$ cat config.mk
export PLATFORM = ihp-sg13g2
export DESIGN_NAME = fetch_queue
export DESIGN_NICKNAME = d
export VERILOG_FILES = /design/src/rtl/sys_defs.sv /design/src/rtl/fetch_queue.sv
export SDC_FILE = /design/constraint.sdc
export NUM_CORES = 1
export LEC_CHECK = 0
export ABC_CLOCK_PERIOD_IN_PS = 2400
export CORE_ASPECT_RATIO = 0.7
export CORE_MARGIN = 20
export CORE_UTILIZATION = 50
export DETAILED_ROUTE_END_ITERATION = 10
export DONT_BUFFER_PORTS = 1
export PLACE_DENSITY = 0.66
export SYNTH_ARGS = -nofsm -noshare
export SYNTH_HDL_FRONTEND = slang
export SYNTH_SLANG_ARGS = --single-unit
$ cat constraint.sdc
create_clock -name clock -period 2.4 [get_ports clock]
set_input_delay 0.48 -clock clock [delete_from_list [all_inputs] [get_ports clock]]
set_output_delay 0.48 -clock clock [all_outputs]
set_load 0.02 [all_outputs]
$ cat src/rtl/sys_defs.sv
// Shared front-end types: instruction word and the fetch-queue entry layout.
package sys_defs;

  localparam int FQ_DEPTH = 8;

  typedef logic [31:0] inst_t;

  typedef struct packed {
    inst_t       inst;
    logic [31:0] pc;
  } fq_entry_t;

endpackage

$ cat src/rtl/fetch_queue.sv
// 2-in/2-out fetch-to-decode queue; one-cycle latency, in_ready only when two entries are free by registered count.
// FETCH_QUEUE_BYPASS_EN: an empty queue forwards in_* straight to out_* and skips writing slots consumed that cycle.
module fetch_queue
  import sys_defs::*;
#(
  parameter int DEPTH = FQ_DEPTH
) (
  input  logic                           clock,
  input  logic                           reset,
  input  logic                           flush,
  input  logic [1:0]                     in_valid,
  input  inst_t [1:0]                    in_inst,
  input  logic [1:0][31:0]               in_pc,
  output logic                           in_ready,
  output logic [1:0]                     out_valid,
  output inst_t [1:0]                    out_inst,
  output logic [1:0][31:0]               out_pc,
  input  logic [1:0]                     deq_count,
  output logic [$clog2(DEPTH+1)-1:0]     count
);

  localparam int PW = $clog2(DEPTH);
  localparam int CW = $clog2(DEPTH+1);

  fq_entry_t         mem [DEPTH];
  logic [PW-1:0]     head;
  logic [PW-1:0]     tail;
  logic [CW-1:0]     count_q;
  logic [CW-1:0]     count_next;

  logic [1:0]        vld_in;
  logic [1:0]        enq_n;
  logic [1:0]        deq_req;
  logic [1:0]        deq_eff;
  logic [1:0]        skip_n;
  logic [1:0]        wr_n;
  fq_entry_t [1:0]   in_ent;
  fq_entry_t [1:0]   wr_ent;
  fq_entry_t [1:0]   rd_ent;
  logic [1:0]        rd_vld;

  // Slot 1 only counts when slot 0 is also valid, keeping the stream contiguous.
  assign vld_in  = {in_valid[1] & in_valid[0], in_valid[0]};
  assign enq_n   = {1'b0, vld_in[0]} + {1'b0, vld_in[1]};
  assign in_ready = (count_q <= CW'(DEPTH - 2));

  assign deq_req = (deq_count == 2'd3) ? 2'd2 : deq_count;
  assign deq_eff = (CW'(deq_req) > count_q) ? count_q[1:0] : deq_req;

  always_comb begin
    for (int i = 0; i < 2; i++) begin
      in_ent[i].inst = in_inst[i];
      in_ent[i].pc   = in_pc[i];
    end
  end

`ifdef FETCH_QUEUE_BYPASS_EN
  logic bypass;
  assign bypass = (count_q == '0) && !flush;
  assign skip_n = !bypass ? 2'd0 : ((deq_req < enq_n) ? deq_req : enq_n);
`else
  assign skip_n = 2'd0;
`endif

  assign wr_n = (in_ready && !flush) ? (enq_n - skip_n) : 2'd0;

  // With one bypassed slot, the surviving slot 1 lands at the tail.
  assign wr_ent[0] = skip_n[0] ? in_ent[1] : in_ent[0];
  assign wr_ent[1] = in_ent[1];

  assign count_next = count_q + CW'(wr_n) - CW'(deq_eff);

  always_ff @(posedge clock or posedge reset) begin
    if (reset) begin
      head    <= '0;
      tail    <= '0;
      count_q <= '0;
    end else if (flush) begin
      head    <= '0;
      tail    <= '0;
      count_q <= '0;
    end else begin
      head    <= head + PW'(deq_eff);
      tail    <= tail + PW'(wr_n);
      count_q <= count_next;
    end
  end

  always_ff @(posedge clock) begin
    for (int j = 0; j < 2; j++) begin
      if (2'(j) < wr_n) begin
        mem[tail + PW'(j)] <= wr_ent[j];
      end
    end
  end

  always_comb begin
    for (int i = 0; i < 2; i++) begin
      rd_ent[i] = mem[head + PW'(i)];
      rd_vld[i] = (count_q > CW'(i));
    end
  end

  always_comb begin
    out_valid = rd_vld;
    for (int i = 0; i < 2; i++) begin
      out_inst[i] = rd_vld[i] ? rd_ent[i].inst : '0;
      out_pc[i]   = rd_vld[i] ? rd_ent[i].pc   : '0;
    end
`ifdef FETCH_QUEUE_BYPASS_EN
    if (bypass) begin
      out_valid = vld_in;
      for (int i = 0; i < 2; i++) begin
        out_inst[i] = vld_in[i] ? in_inst[i] : '0;
        out_pc[i]   = vld_in[i] ? in_pc[i]   : '0;
      end
    end
`endif
  end

  assign count = count_q;

endmodule

==> results of run 1 <==
-- final cells by class --
cell class,instances,area (um2)
fill,6348,49700
timing repair buffer,596,5190
tie,512,3720
sequential,522,25600
multi-input combinational,2638,27900
clock buffer,98,4450
inverter,11,65.3
-- kinds of logic after synthesis --
| family | count (synthesis) |
|---|---|
| other | 1 |
| AND/OR/NAND/NOR | 1601 |
| buffers and inverters | 455 |
| multiplexers | 144 |
| AO/OA/AOI/OAI | 885 |
| XOR/XNOR | 8 |
| flip-flops | 522 |
-- layout by cell type, fill, tap and decap left out, drive strengths merged --
| cell | synthesis | layout |
|---|---|---|
| nand2 | 1059 | 1059 |
| buf | 444 | 694 |
| dfrbpq | 522 | 522 |
| a22oi | 515 | 515 |
| tiehi | 1 | 512 |
| a21oi | 245 | 245 |
| nor2b | 224 | 224 |
| nor2 | 145 | 145 |
| mux4 | 142 | 142 |
| nand2b | 139 | 139 |
| o21ai | 120 | 120 |
| inv | 11 | 11 |
| nand3 | 8 | 8 |
| nor4 | 7 | 7 |
| nor3 | 6 | 6 |
| xnor2 | 5 | 5 |
| a221oi | 5 | 5 |
| nand4 | 5 | 5 |
| xor2 | 3 | 3 |
| or3 | 2 | 2 |
| nand3b | 2 | 2 |
| mux2 | 2 | 2 |
| and3 | 1 | 1 |
| or2 | 1 | 1 |
| or4 | 1 | 1 |
| and2 | 1 | 1 |
-- per-stage QoR --
step | utilization | instances | power [W] | cell area [um2]
after floorplan | - | 4127 | 0.0223 | 63000
after global placement | 0.533 | 4273 | 0.0247 | 62200
after detailed placement | 0.534 | 4276 | 0.0249 | 62200
after CTS | 0.573 | 4378 | 0.0338 | 66800
after global routing | 0.574 | 4377 | 0.0353 | 66900
final | 0.574 | 4377 | 0.0339 | 66900
-- state kept, by name, summed over array words and instances (netlist names) --
| name | count |
|---|---|
| count | 4 |
| tail | 3 |
| mem | 512 |
| head | 3 |
-- power groups by stage --
stage	clock (W)	sequential, W	combinational (W)
6_report	0.00891	0.0155	0.00953
3_3_place_gp	0	0.0155	0.00921
4_1_cts	0.00888	0.0155	0.00947
2_1_floorplan	0	0.0152	0.00712
3_5_place_dp	0	0.0156	0.00936
5_1_grt	0.00922	0.0157	0.0104
-- metal layers --
metal / up-vias / routed length [um] / track usage
Metal5: - / 53 / 0
Metal4: 10 / 5570 / 0.00178
Metal3: 727 / 76500 / 0.238
Metal2: 13300 / 71200 / 0.284
Metal1: 14000 / - / -
-- critical path, delay by kind of cell, from the launching register on --
family	cells	cell delay, ns
AOI/OAI and AO/OA	1	0.11
buffers and inverters	5	0.68
DFF	1	0.28
muxes	1	0.24
and+or+nand+nor	2	0.10
-- worst min-delay path by stage --
stage,from,end,slack [ns]
global route,flush,count[1],0.13
floorplan,mem[1][16],mem[1][16],0.26
global placement,mem[5][22],mem[5][22],0.27
finish,flush,tail[0],0.20
CTS,flush,count[1],0.14
detailed placement,mem[5][48],mem[5][48],0.28
-- repair_timing --
item                       in CTS  in global routing
hold endpoints to repair        0                  0
gates resized for setup        15                 42
setup buffers                   4                  0
pin swaps                       2                  0
setup endpoints to repair      96                 65
==> reports/summary.md, run 1 <==
Hold path
- **number of cells on the worst hold path** 1
- **Tightest Hold Check Type** input port to register

Die
- **height of the die** 328 um
- **area of the die** 148,000 um2
- **core area** 117,000 um2
- **Taps Inserted** 0
- **number of cell rows** 75
- **horizontal die dimension** 452 um
- **I/O pins** 270
- **starting density of the core** 0.509

Layout
- **area growth from synthesis to layout** 12.7%
- **share of final-layout standard cells stronger than drive strength 1** 0.131
- **antenna fix cells** 0
- **number of nets in the layout** 4,499

Clocking
- **Root Buffer Master** sg13g2_buf_16
- **clock tree from TritonCTS** done
- **Max H-tree Level** 4
- **total clock buffers created by CTS** 83
- **hold buffers post-CTS** 0
- **clock-pin slew on the worst setup and hold paths** 0.02 ns
- **number of clock sinks** 522
- **clock insertion delay at the later pin of the skew report** 0.34 ns
- **maximum clock insertion buffer count** 3

Routing
- **number of search-and-repair iterations in the first detailed-routing pass** 7
- **post-detailed-route wirelength per cell** 35.0 um
- **DRC violation count after routing** 0
- **number of vias in the routed layout** 28,100
- **vias per std cell** 6.42
- **number of DRC markers in iteration 0** 1,682
- **detailed-route wire length** 153,000 um
- **count of nets left with antenna violations after detail routing** 0

STA
- **maximum operating frequency** 0.446 GHz
- **final setup TNS** 0 ns
- **Final WS setup** 0.159 ns
- **count of endpoints failing setup in the final report** 0
- **final hold violation count** 0
- **slew at the pin closest to its max-slew limit** 0.445 ns
- **clock skew** 0.0107 ns
- **worst-case hold slack** 0.201 ns
- **unrepaired setup endpoints after global routing** false
- **relative slew slack** 0.822
- **final-report max-slew violation count** 0
- **Final Cycle Share** 0.934
- **number of max-fanout violations in the final report** 1
- **post-layout minimum cycle time** 2.24 ns

Critical path
- **largest stage delay on the critical path** 0.28 ns
- **startpoint class of the critical path** register
- **critical path capture point** out_pc[61]
- **worst flop-to-flop path startpoint** count[1]
- **terminus of the critical flop-to-flop path** mem[5][51]
- **required time worst endpoint** 1.92 ns
- **crit end category** primary output
- **slowest cell on the critical path** sg13g2_dfrbpq_2
- **class of the most critical setup path** register to primary output
- **CP Cell Sequence** buf_2 -> buf_1 -> buf_2 -> buf_1 -> nor2b_1 -> a21oi_1 -> mux4_1 -> nor2_1 -> buf_2
- **Top cell by count, worst path** sg13g2_buf_2
- **crit path max fanout** 8
- **beginning of the critical path** head[1]
- **flop2flop setup slack** 0.28 ns
- **path depth of the worst reg2reg path** 10
- **CP Data Arrival Time** 1.76 ns

Global route
- **pin count of the biggest net entering global routing** 17
- **global-route wire length before repair** 222,000 um
- **GR Util All Layers** 0.130
- **global route total overflow** 0
- **number of global-route vias before repair** 28,200
- **antenna violations before repair** 0

Logic synthesis
- **combined area of all synthesized cells** 59,300 um2
- **Netlist cell types** 37
- **sequential fraction of the synthesis area** 0.431
- **dominant combinational cell family by area after synthesis** simple AND/OR/NAND/NOR gates
- **top cell type's share of synthesized area** 0.431
- **Yosys warnings** 1
- **Post-Synthesis Cells** 3,616
- **list of most frequent post-synthesis cells** sg13g2_nand2_1 (848), sg13g2_dfrbpq_1 (522), sg13g2_a22oi_1 (515)
- **compound-gate portion of the synthesized area** 0.151
- **ys flop type** sg13g2_dfrbpq_1
- **mux contribution to synthesized area** 0.0918
- **most frequent cell after synthesis** sg13g2_nand2_1
- **simple-gate share of the synthesized area** 0.224
- **syn avg cell area** 16.4 um2
- **dominant cell type by area after synthesis** sg13g2_dfrbpq_1
- **dominant cells by area after synthesis** sg13g2_dfrbpq_1 (43%), sg13g2_nand2_1 (10%), sg13g2_a22oi_1 (9.4%)
- **xor and xnor fraction of the mapped netlist area** 0.00196
- **synthesis-stage register bit count** 522

Placed design
- **global placement routability congestion** 0.493
- **number of input and output port buffers inserted** 0
- **pre-CTS setup slack** 0.185 ns
- **HPWL reported at the end of detailed placement** 117,000 um

Power and ir drop
- **Worst VDD drop** 0.0372 V
- **power share of the clock group** 0.262
- **P_int** 0.0249 W
- **power dissipated by switching net loads** 0.00907 W
- **relative contribution of combinational cells to total power** 0.281
- **total leakage power** 3480 nW
- **power density cells** 508 nW/um2
- **net switching fraction of the power** 0.267
- **part of the total power dissipated in sequential elements** 0.457

Outcome
- **outcome** complete, but fails checks
- **violated checks** max-fanout violations

Run
- **number of max-cap violations** 0

No activity file was read; power rests on OpenSTA's default activity.
==> inputs of run 2 (changes only) <==
--- a/config.mk
+++ b/config.mk
@@ -8,10 +8,10 @@
 export ABC_CLOCK_PERIOD_IN_PS = 2400
 export CORE_ASPECT_RATIO = 0.7
 export CORE_MARGIN = 20
-export CORE_UTILIZATION = 50
+export CORE_UTILIZATION = 23
 export DETAILED_ROUTE_END_ITERATION = 10
 export DONT_BUFFER_PORTS = 1
-export PLACE_DENSITY = 0.66
+export PLACE_DENSITY = 0.38
 export SYNTH_ARGS = -nofsm -noshare
 export SYNTH_HDL_FRONTEND = slang
 export SYNTH_SLANG_ARGS = --single-unit
==> reports/summary.md, run 2 (same netlist as run 1, synthesis figures left out) <==
Outcome
- **outcome** complete, but fails checks
- **violated checks** max-fanout violations

STA
- **maximum operating frequency** 0.438 GHz, -1.9%
- **final-report max-slew violation count** 0, unchanged
- **slew at the pin closest to its max-slew limit** 0.428 ns, -0.0175 ns
- **post-layout minimum cycle time** 2.28 ns, +0.0441 ns
- **count of endpoints failing setup in the final report** 0, unchanged
- **unrepaired setup endpoints after global routing** true
- **final setup TNS** 0 ns, unchanged
- **Final Cycle Share** 0.952, +0.0184
- **final hold violation count** 0, unchanged
- **number of max-fanout violations in the final report** 1, unchanged
- **clock skew** 0.0519 ns, +0.0412 ns
- **relative slew slack** 0.829, +0.00699

Routing
- **post-detailed-route wirelength per cell** 40.9 um, +17%
- **DR WL Metal4** 1310 um, -77%
- **count of nets left with antenna violations after detail routing** 0, unchanged
- **Metal2 wire length** 84,600 um, +19%
- **top layer used by detailed routing** Metal5
- **number of vias in the routed layout** 27,400, -2.4%
- **DR WL Metal3** 97,300 um, +27%
- **detailed-route wire length** 184,000 um, +20%
- **DRC violation count after routing** 0, unchanged
- **number of DRC markers in iteration 0** 1,088, -35%
- **vias per std cell** 6.10, -4.9%
- **number of search-and-repair iterations in the first detailed-routing pass** 4, -3

Layout
- **number of nets in the layout** 4,608, +2.4%
- **area growth from synthesis to layout** 18.2%
- **number of standard cells in the final layout excluding fillers** 4,490, +2.6%
- **number of flip-flops in the largest register** 512, unchanged
- **register ranked first by flip-flop count** mem
- **most frequent standard cell in the layout excluding fill and tap cells** sg13g2_nand2_1
- **share of final-layout standard cells stronger than drive strength 1** 0.177, +0.0468
- **most frequent cells in the layout** sg13g2_nand2_1 (848), sg13g2_dfrbpq_1 (519), sg13g2_a22oi_1 (515)

Placed design
- **HPWL reported at the end of detailed placement** 141,000 um, +20%
- **number of input and output port buffers inserted** 0, unchanged
- **count of placed standard cells including taps** 4,318, +0.98%
- **global placement routability congestion** 0.481, -2.5%

Clocking
- **maximum clock insertion buffer count** 3, unchanged
- **clock tree from TritonCTS** done
- **Max H-tree Level** 4, unchanged
- **Root Buffer Master** sg13g2_buf_16
- **total clock buffers created by CTS** 83, unchanged
- **clock-pin slew on the worst setup and hold paths** 0.03 ns, about the same
- **number of clock sinks** 522, unchanged
- **clock insertion delay at the later pin of the skew report** 0.39 ns, +0.05 ns

Power and ir drop
- **total leakage power** 11,900 nW, +240%
- **Worst VDD drop** 0.0334 V, -10%
- **power density cells** 507 nW/um2, -0.13%
- **total power** 0.0356 W, +4.7%

Critical path
- **worst flop-to-flop path startpoint** count[2]
- **crit end category** register
- **class of the most critical setup path** register to register
- **required time worst endpoint** 2.67 ns, +0.75 ns
- **flop2flop setup slack** 0.12 ns, -0.16 ns
- **startpoint class of the critical path** register
- **beginning of the critical path** count[2]
- **crit path max fanout** 8, unchanged
- **CP Data Arrival Time** 2.56 ns, +0.80 ns

Global route
- **global route total overflow** 0, unchanged
- **number of global-route vias before repair** 28,700, +1.8%
- **GR Util All Layers** 0.0757, -0.0545
- **antenna violations before repair** 9, +9
- **global-route wire length before repair** 250,000 um, +13%
- **pin count of the biggest net entering global routing** 17, unchanged

Die
- **number of cell rows** 111, +48%
- **starting density of the core** 0.233, -0.276
- **height of the die** 465 um, +42%
- **area of the die** 301,000 um2, +100%
- **horizontal die dimension** 647 um, +43%
- **Taps Inserted** 0, unchanged
- **core area** 255,000 um2, +120%
- **I/O pins** 270, unchanged

Hold path
- **source of the worst hold timing path** in_pc[26]
- **Tightest Hold Check Type** input port to register

Run
- **number of max-cap violations** 0, unchanged

run 2: cell count changes in the layout (fill, tap and decap cells not counted), sizes merged:
cell	before	now
dlygate4sd3	0	66
buf	694	737
antennanp	0	4
run 2: layout make-up:
type	instances	area [um2]
fillers	17300	184000
multi-input cells	2638	28200
flip-flops and latches	522	25600
repair buffers	705	8110
clock buffers	98	4450
tie cells	512	3720
inverters	11	65.3
diodes	4	21.8
run 2: metrics by stage:
| step | instance area [um2] | util | setup slack, ns | hold slack (ns) |
|---|---|---|---|---|
| floorplan | 63000 | - | 0.724 | 0.264 |
| global placement | 63000 | 0.248 | 0.107 | 0.274 |
| detailed placement | 63000 | 0.248 | 0.0652 | 0.275 |
| CTS | 67600 | 0.266 | -0.0235 | 0.0512 |
| global route | 70100 | 0.276 | -0.0310 | 0.000128 |
| finish | 70100 | 0.276 | 0.115 | 0.204 |
run 2: report_power, final:
part	internal, W	switching, W
Clock	0.00593	0.00311
Combinational	0.00550	0.00549
Sequential	0.0145	0.00104
run 2: path summary, 6_finish.rpt:
path	cells past startpoint	end
max	11	mem[6][56]
min	2	mem[3][26]
max reg2reg	11	mem[6][56]
min reg2reg	2	mem[5][1]
max in group asynchronous	2	tail[1]
min in group asynchronous	1	count[3]
run 2: what timing repair did:
action	in CTS	in global routing
endpoints found under the setup margin	69	238
hold buffers	0	66
setup buffers	1	3
resized for setup	36	289
pin swaps	1	6
hold endpoints to repair	0	158
run 2: per-layer routing:
layer   up-vias  track usage
Metal5        -     0.000648
Metal3      242        0.148
Metal1    14300            -
Metal4       22     0.000122
Metal2    12900        0.153
run 2: critical path, stage by stage, from the launching register on:
cell	delay, ns
sg13g2_dfrbpq_1	0.24
sg13g2_nand3_1	0.10
sg13g2_buf_1	0.15
sg13g2_nand4_1	0.14
sg13g2_buf_1	0.16
sg13g2_nor2_2	0.08
sg13g2_buf_2	0.17
sg13g2_buf_1	0.33
sg13g2_buf_1	0.26
sg13g2_a22oi_1	0.11
sg13g2_dlygate4sd3_1	0.40
sg13g2_nand2_1	0.03
==> inputs of run 3 (changes only) <==
--- a/config.mk
+++ b/config.mk
@@ -6,12 +6,14 @@
 export NUM_CORES = 1
 export LEC_CHECK = 0
 export ABC_CLOCK_PERIOD_IN_PS = 2400
+export CELL_PAD_IN_SITES_DETAIL_PLACEMENT = 1
+export CELL_PAD_IN_SITES_GLOBAL_PLACEMENT = 1
 export CORE_ASPECT_RATIO = 0.7
 export CORE_MARGIN = 20
 export CORE_UTILIZATION = 23
 export DETAILED_ROUTE_END_ITERATION = 10
 export DONT_BUFFER_PORTS = 1
-export PLACE_DENSITY = 0.38
+export PLACE_DENSITY = 0.44
 export SYNTH_ARGS = -nofsm -noshare
 export SYNTH_HDL_FRONTEND = slang
 export SYNTH_SLANG_ARGS = --single-unit
==> constraint.sdc (replaced) <==
create_clock -name clock -period 2.4 [get_ports clock]
set_input_delay 0.12 -clock clock [delete_from_list [all_inputs] [get_ports clock]]
set_output_delay 0.12 -clock clock [all_outputs]
set_load 0.02 [all_outputs]
==> reports/summary.md, run 3 (same netlist as run 1, synthesis figures left out) <==
Clocking
- **clock insertion delay at the later pin of the skew report** 0.37 ns, -0.02 ns
- **number of clock sinks** 522, unchanged
- **Max H-tree Level** 4, unchanged
- **clock tree from TritonCTS** done
- **Root Buffer Master** sg13g2_buf_16
- **maximum clock insertion buffer count** 3, unchanged
- **clock-pin slew on the worst setup and hold paths** 0.03 ns, about the same
- **total clock buffers created by CTS** 83, unchanged

Critical path
- **crit end category** register
- **crit path max fanout** 8, unchanged
- **terminus of the critical flop-to-flop path** mem[6][3]
- **class of the most critical setup path** register to register
- **CP Data Arrival Time** 2.50 ns, -0.06 ns
- **worst flop-to-flop path startpoint** tail[2]
- **path depth of the worst reg2reg path** 10, -1
- **startpoint class of the critical path** register
- **required time worst endpoint** 2.65 ns, -0.02 ns
- **flop2flop setup slack** 0.15 ns, +0.03 ns

STA
- **slew at the pin closest to its max-slew limit** 0.624 ns, +0.196 ns
- **maximum operating frequency** 0.444 GHz, +1.4%
- **final-report max-slew violation count** 0, unchanged
- **Final WS setup** 0.148 ns, +0.0325 ns
- **relative slew slack** 0.751, -0.0782
- **Final Cycle Share** 0.938, -0.0136
- **final hold violation count** 0, unchanged
- **final setup TNS** 0 ns, unchanged
- **unrepaired setup endpoints after global routing** false
- **post-layout minimum cycle time** 2.25 ns, -0.0326 ns
- **count of endpoints failing setup in the final report** 0, unchanged
- **number of max-fanout violations in the final report** 1, unchanged
- **clock skew** 0.0146 ns, -0.0373 ns

Global route
- **global route total overflow** 0, unchanged
- **number of global-route vias before repair** 30,700, +7.1%
- **pin count of the biggest net entering global routing** 17, unchanged
- **global-route wire length before repair** 277,000 um, +11%
- **GR Util All Layers** 0.0843, +0.00863
- **antenna violations before repair** 9, unchanged

Die
- **starting density of the core** 0.233, unchanged
- **core area** 255,000 um2, unchanged
- **number of cell rows** 111, unchanged
- **Taps Inserted** 0, unchanged
- **horizontal die dimension** 647 um, unchanged
- **height of the die** 465 um, unchanged
- **area of the die** 301,000 um2, unchanged
- **I/O pins** 270, unchanged

Power and ir drop
- **P_int** 0.0254 W, -1.8%
- **power dissipated by switching net loads** 0.00981 W, +1.9%
- **power density cells** 501 nW/um2, -1.3%
- **total power** 0.0353 W, -0.82%
- **net switching fraction of the power** 0.278, +0.00738
- **total leakage power** 11,500 nW, -3.0%
- **power share of the clock group** 0.258, +0.004
- **relative contribution of combinational cells to total power** 0.301, -0.008
- **Worst VDD drop** 0.0328 V, -1.8%
- **part of the total power dissipated in sequential elements** 0.441, +0.004

Outcome
- **outcome** complete, but fails checks
- **violated checks** max-fanout violations

Hold path
- **source of the worst hold timing path** in_valid[1]
- **Tightest Hold Check Type** input port to register
- **hold-critical path endpoint** count[2]
- **number of cells on the worst hold path** 4, +2

Routing
- **vias per std cell** 6.07, -0.54%
- **post-detailed-route wirelength per cell** 43.2 um, +5.6%
- **detailed-route wire length** 199,000 um, +8.5%
- **count of nets left with antenna violations after detail routing** 0, unchanged
- **number of vias in the routed layout** 28,000, +2.1%
- **number of search-and-repair iterations in the first detailed-routing pass** 6, +2
- **DRC violation count after routing** 0, unchanged
- **number of DRC markers in iteration 0** 1,056, -2.9%

Layout
- **most frequent cells in the layout** sg13g2_nand2_1 (848), sg13g2_dfrbpq_1 (519), sg13g2_a22oi_1 (515)
- **most frequent standard cell in the layout excluding fill and tap cells** sg13g2_nand2_1
- **share of final-layout standard cells stronger than drive strength 1** 0.120, -0.0574
- **final core utilization** 0.277, +0.00123
- **Finished Cell Area** 70,500 um2, +0.45%
- **# fillers** 18,400, +6.2%
- **number of flip-flops in the largest register** 512, unchanged
- **area growth from synthesis to layout** 18.8%
- **number of nets in the layout** 4,727, +2.6%
- **register ranked first by flip-flop count** mem

Placed design
- **HPWL reported at the end of detailed placement** 152,000 um, +7.4%
- **area of placed instances** 62,600 um2, -0.73%
- **pre-CTS setup slack** 0.314 ns, +0.249 ns
- **number of input and output port buffers inserted** 0, unchanged
- **global placement routability congestion** 0.475, -1.2%

Run
- **number of max-cap violations** 0, unchanged

## run 3: what timing repair did
action                                  CTS  global route
hold buffers                            199             0
endpoints found under the setup margin   69            57
gates resized for setup                   3            16
setup buffers                             2             9
hold endpoints to repair                524             0
pin swaps                                 1             2
## run 3: through the flow
| step | hold WS, ns | cells |
|---|---|---|
| floorplan | 0.264 | 4127 |
| global placement | 0.202 | 4296 |
| detailed placement | 0.205 | 4296 |
| CTS | 0.0106 | 4595 |
| global route | 0.0281 | 4609 |
| finish | 0.124 | 4610 |
## run 3: critical path, stage by stage (launching register included)
cell and delay [ns]:
sg13g2_dfrbpq_1 0.29, sg13g2_nor2b_1 0.15, sg13g2_nand4_1 0.21, sg13g2_nor2_2 0.09, sg13g2_buf_2 0.18, sg13g2_buf_1 0.25
sg13g2_buf_2 0.22, sg13g2_buf_1 0.22, sg13g2_a22oi_1 0.09, sg13g2_dlygate4sd3_1 0.40, sg13g2_nand2_1 0.04
## run 3: power groups by stage
stage	Combinational, W	Clock, W	Sequential, W
finish	0.0106	0.00909	0.0155
global route	0.0118	0.00958	0.0157
CTS	0.0108	0.00922	0.0156
detailed placement	0.0100	0	0.0157
global placement	0.00998	0	0.0157
floorplan	0.00712	0	0.0152
## run 3: final cells by class
class | instances | area, um2 | area share
clock buffers | 98 | 4450 | 0.0631
flip-flops and latches | 522 | 25600 | 0.363
multi-input cells | 2638 | 27800 | 0.395
diodes | 5 | 27.2 | 0.000386
tie cells | 512 | 3720 | 0.0527
repair buffers | 824 | 8810 | 0.125
inverters | 11 | 65.3 | 0.000927
## run 3: layer usage
| layer | GRT usage | wire (um) |
|---|---|---|
| Metal5 | 0 | 107 |
| Metal2 | 0.174 | 93400 |
| Metal4 | 0.000204 | 1110 |
| Metal3 | 0.163 | 105000 |
## run 3: worst max path at each step
stage               startpoint          to  slack (ns)  cells past startpoint
floorplan             count[0]   mem[1][0]        1.08                     11
finish                 tail[2]   mem[6][3]        0.15                     10
detailed placement     tail[1]  mem[2][24]        0.31                      8
CTS                    head[0]  out_pc[63]       0.003                      7
global route           head[2]  out_pc[23]        0.01                      6
global placement       tail[2]  mem[0][35]        0.32                      9
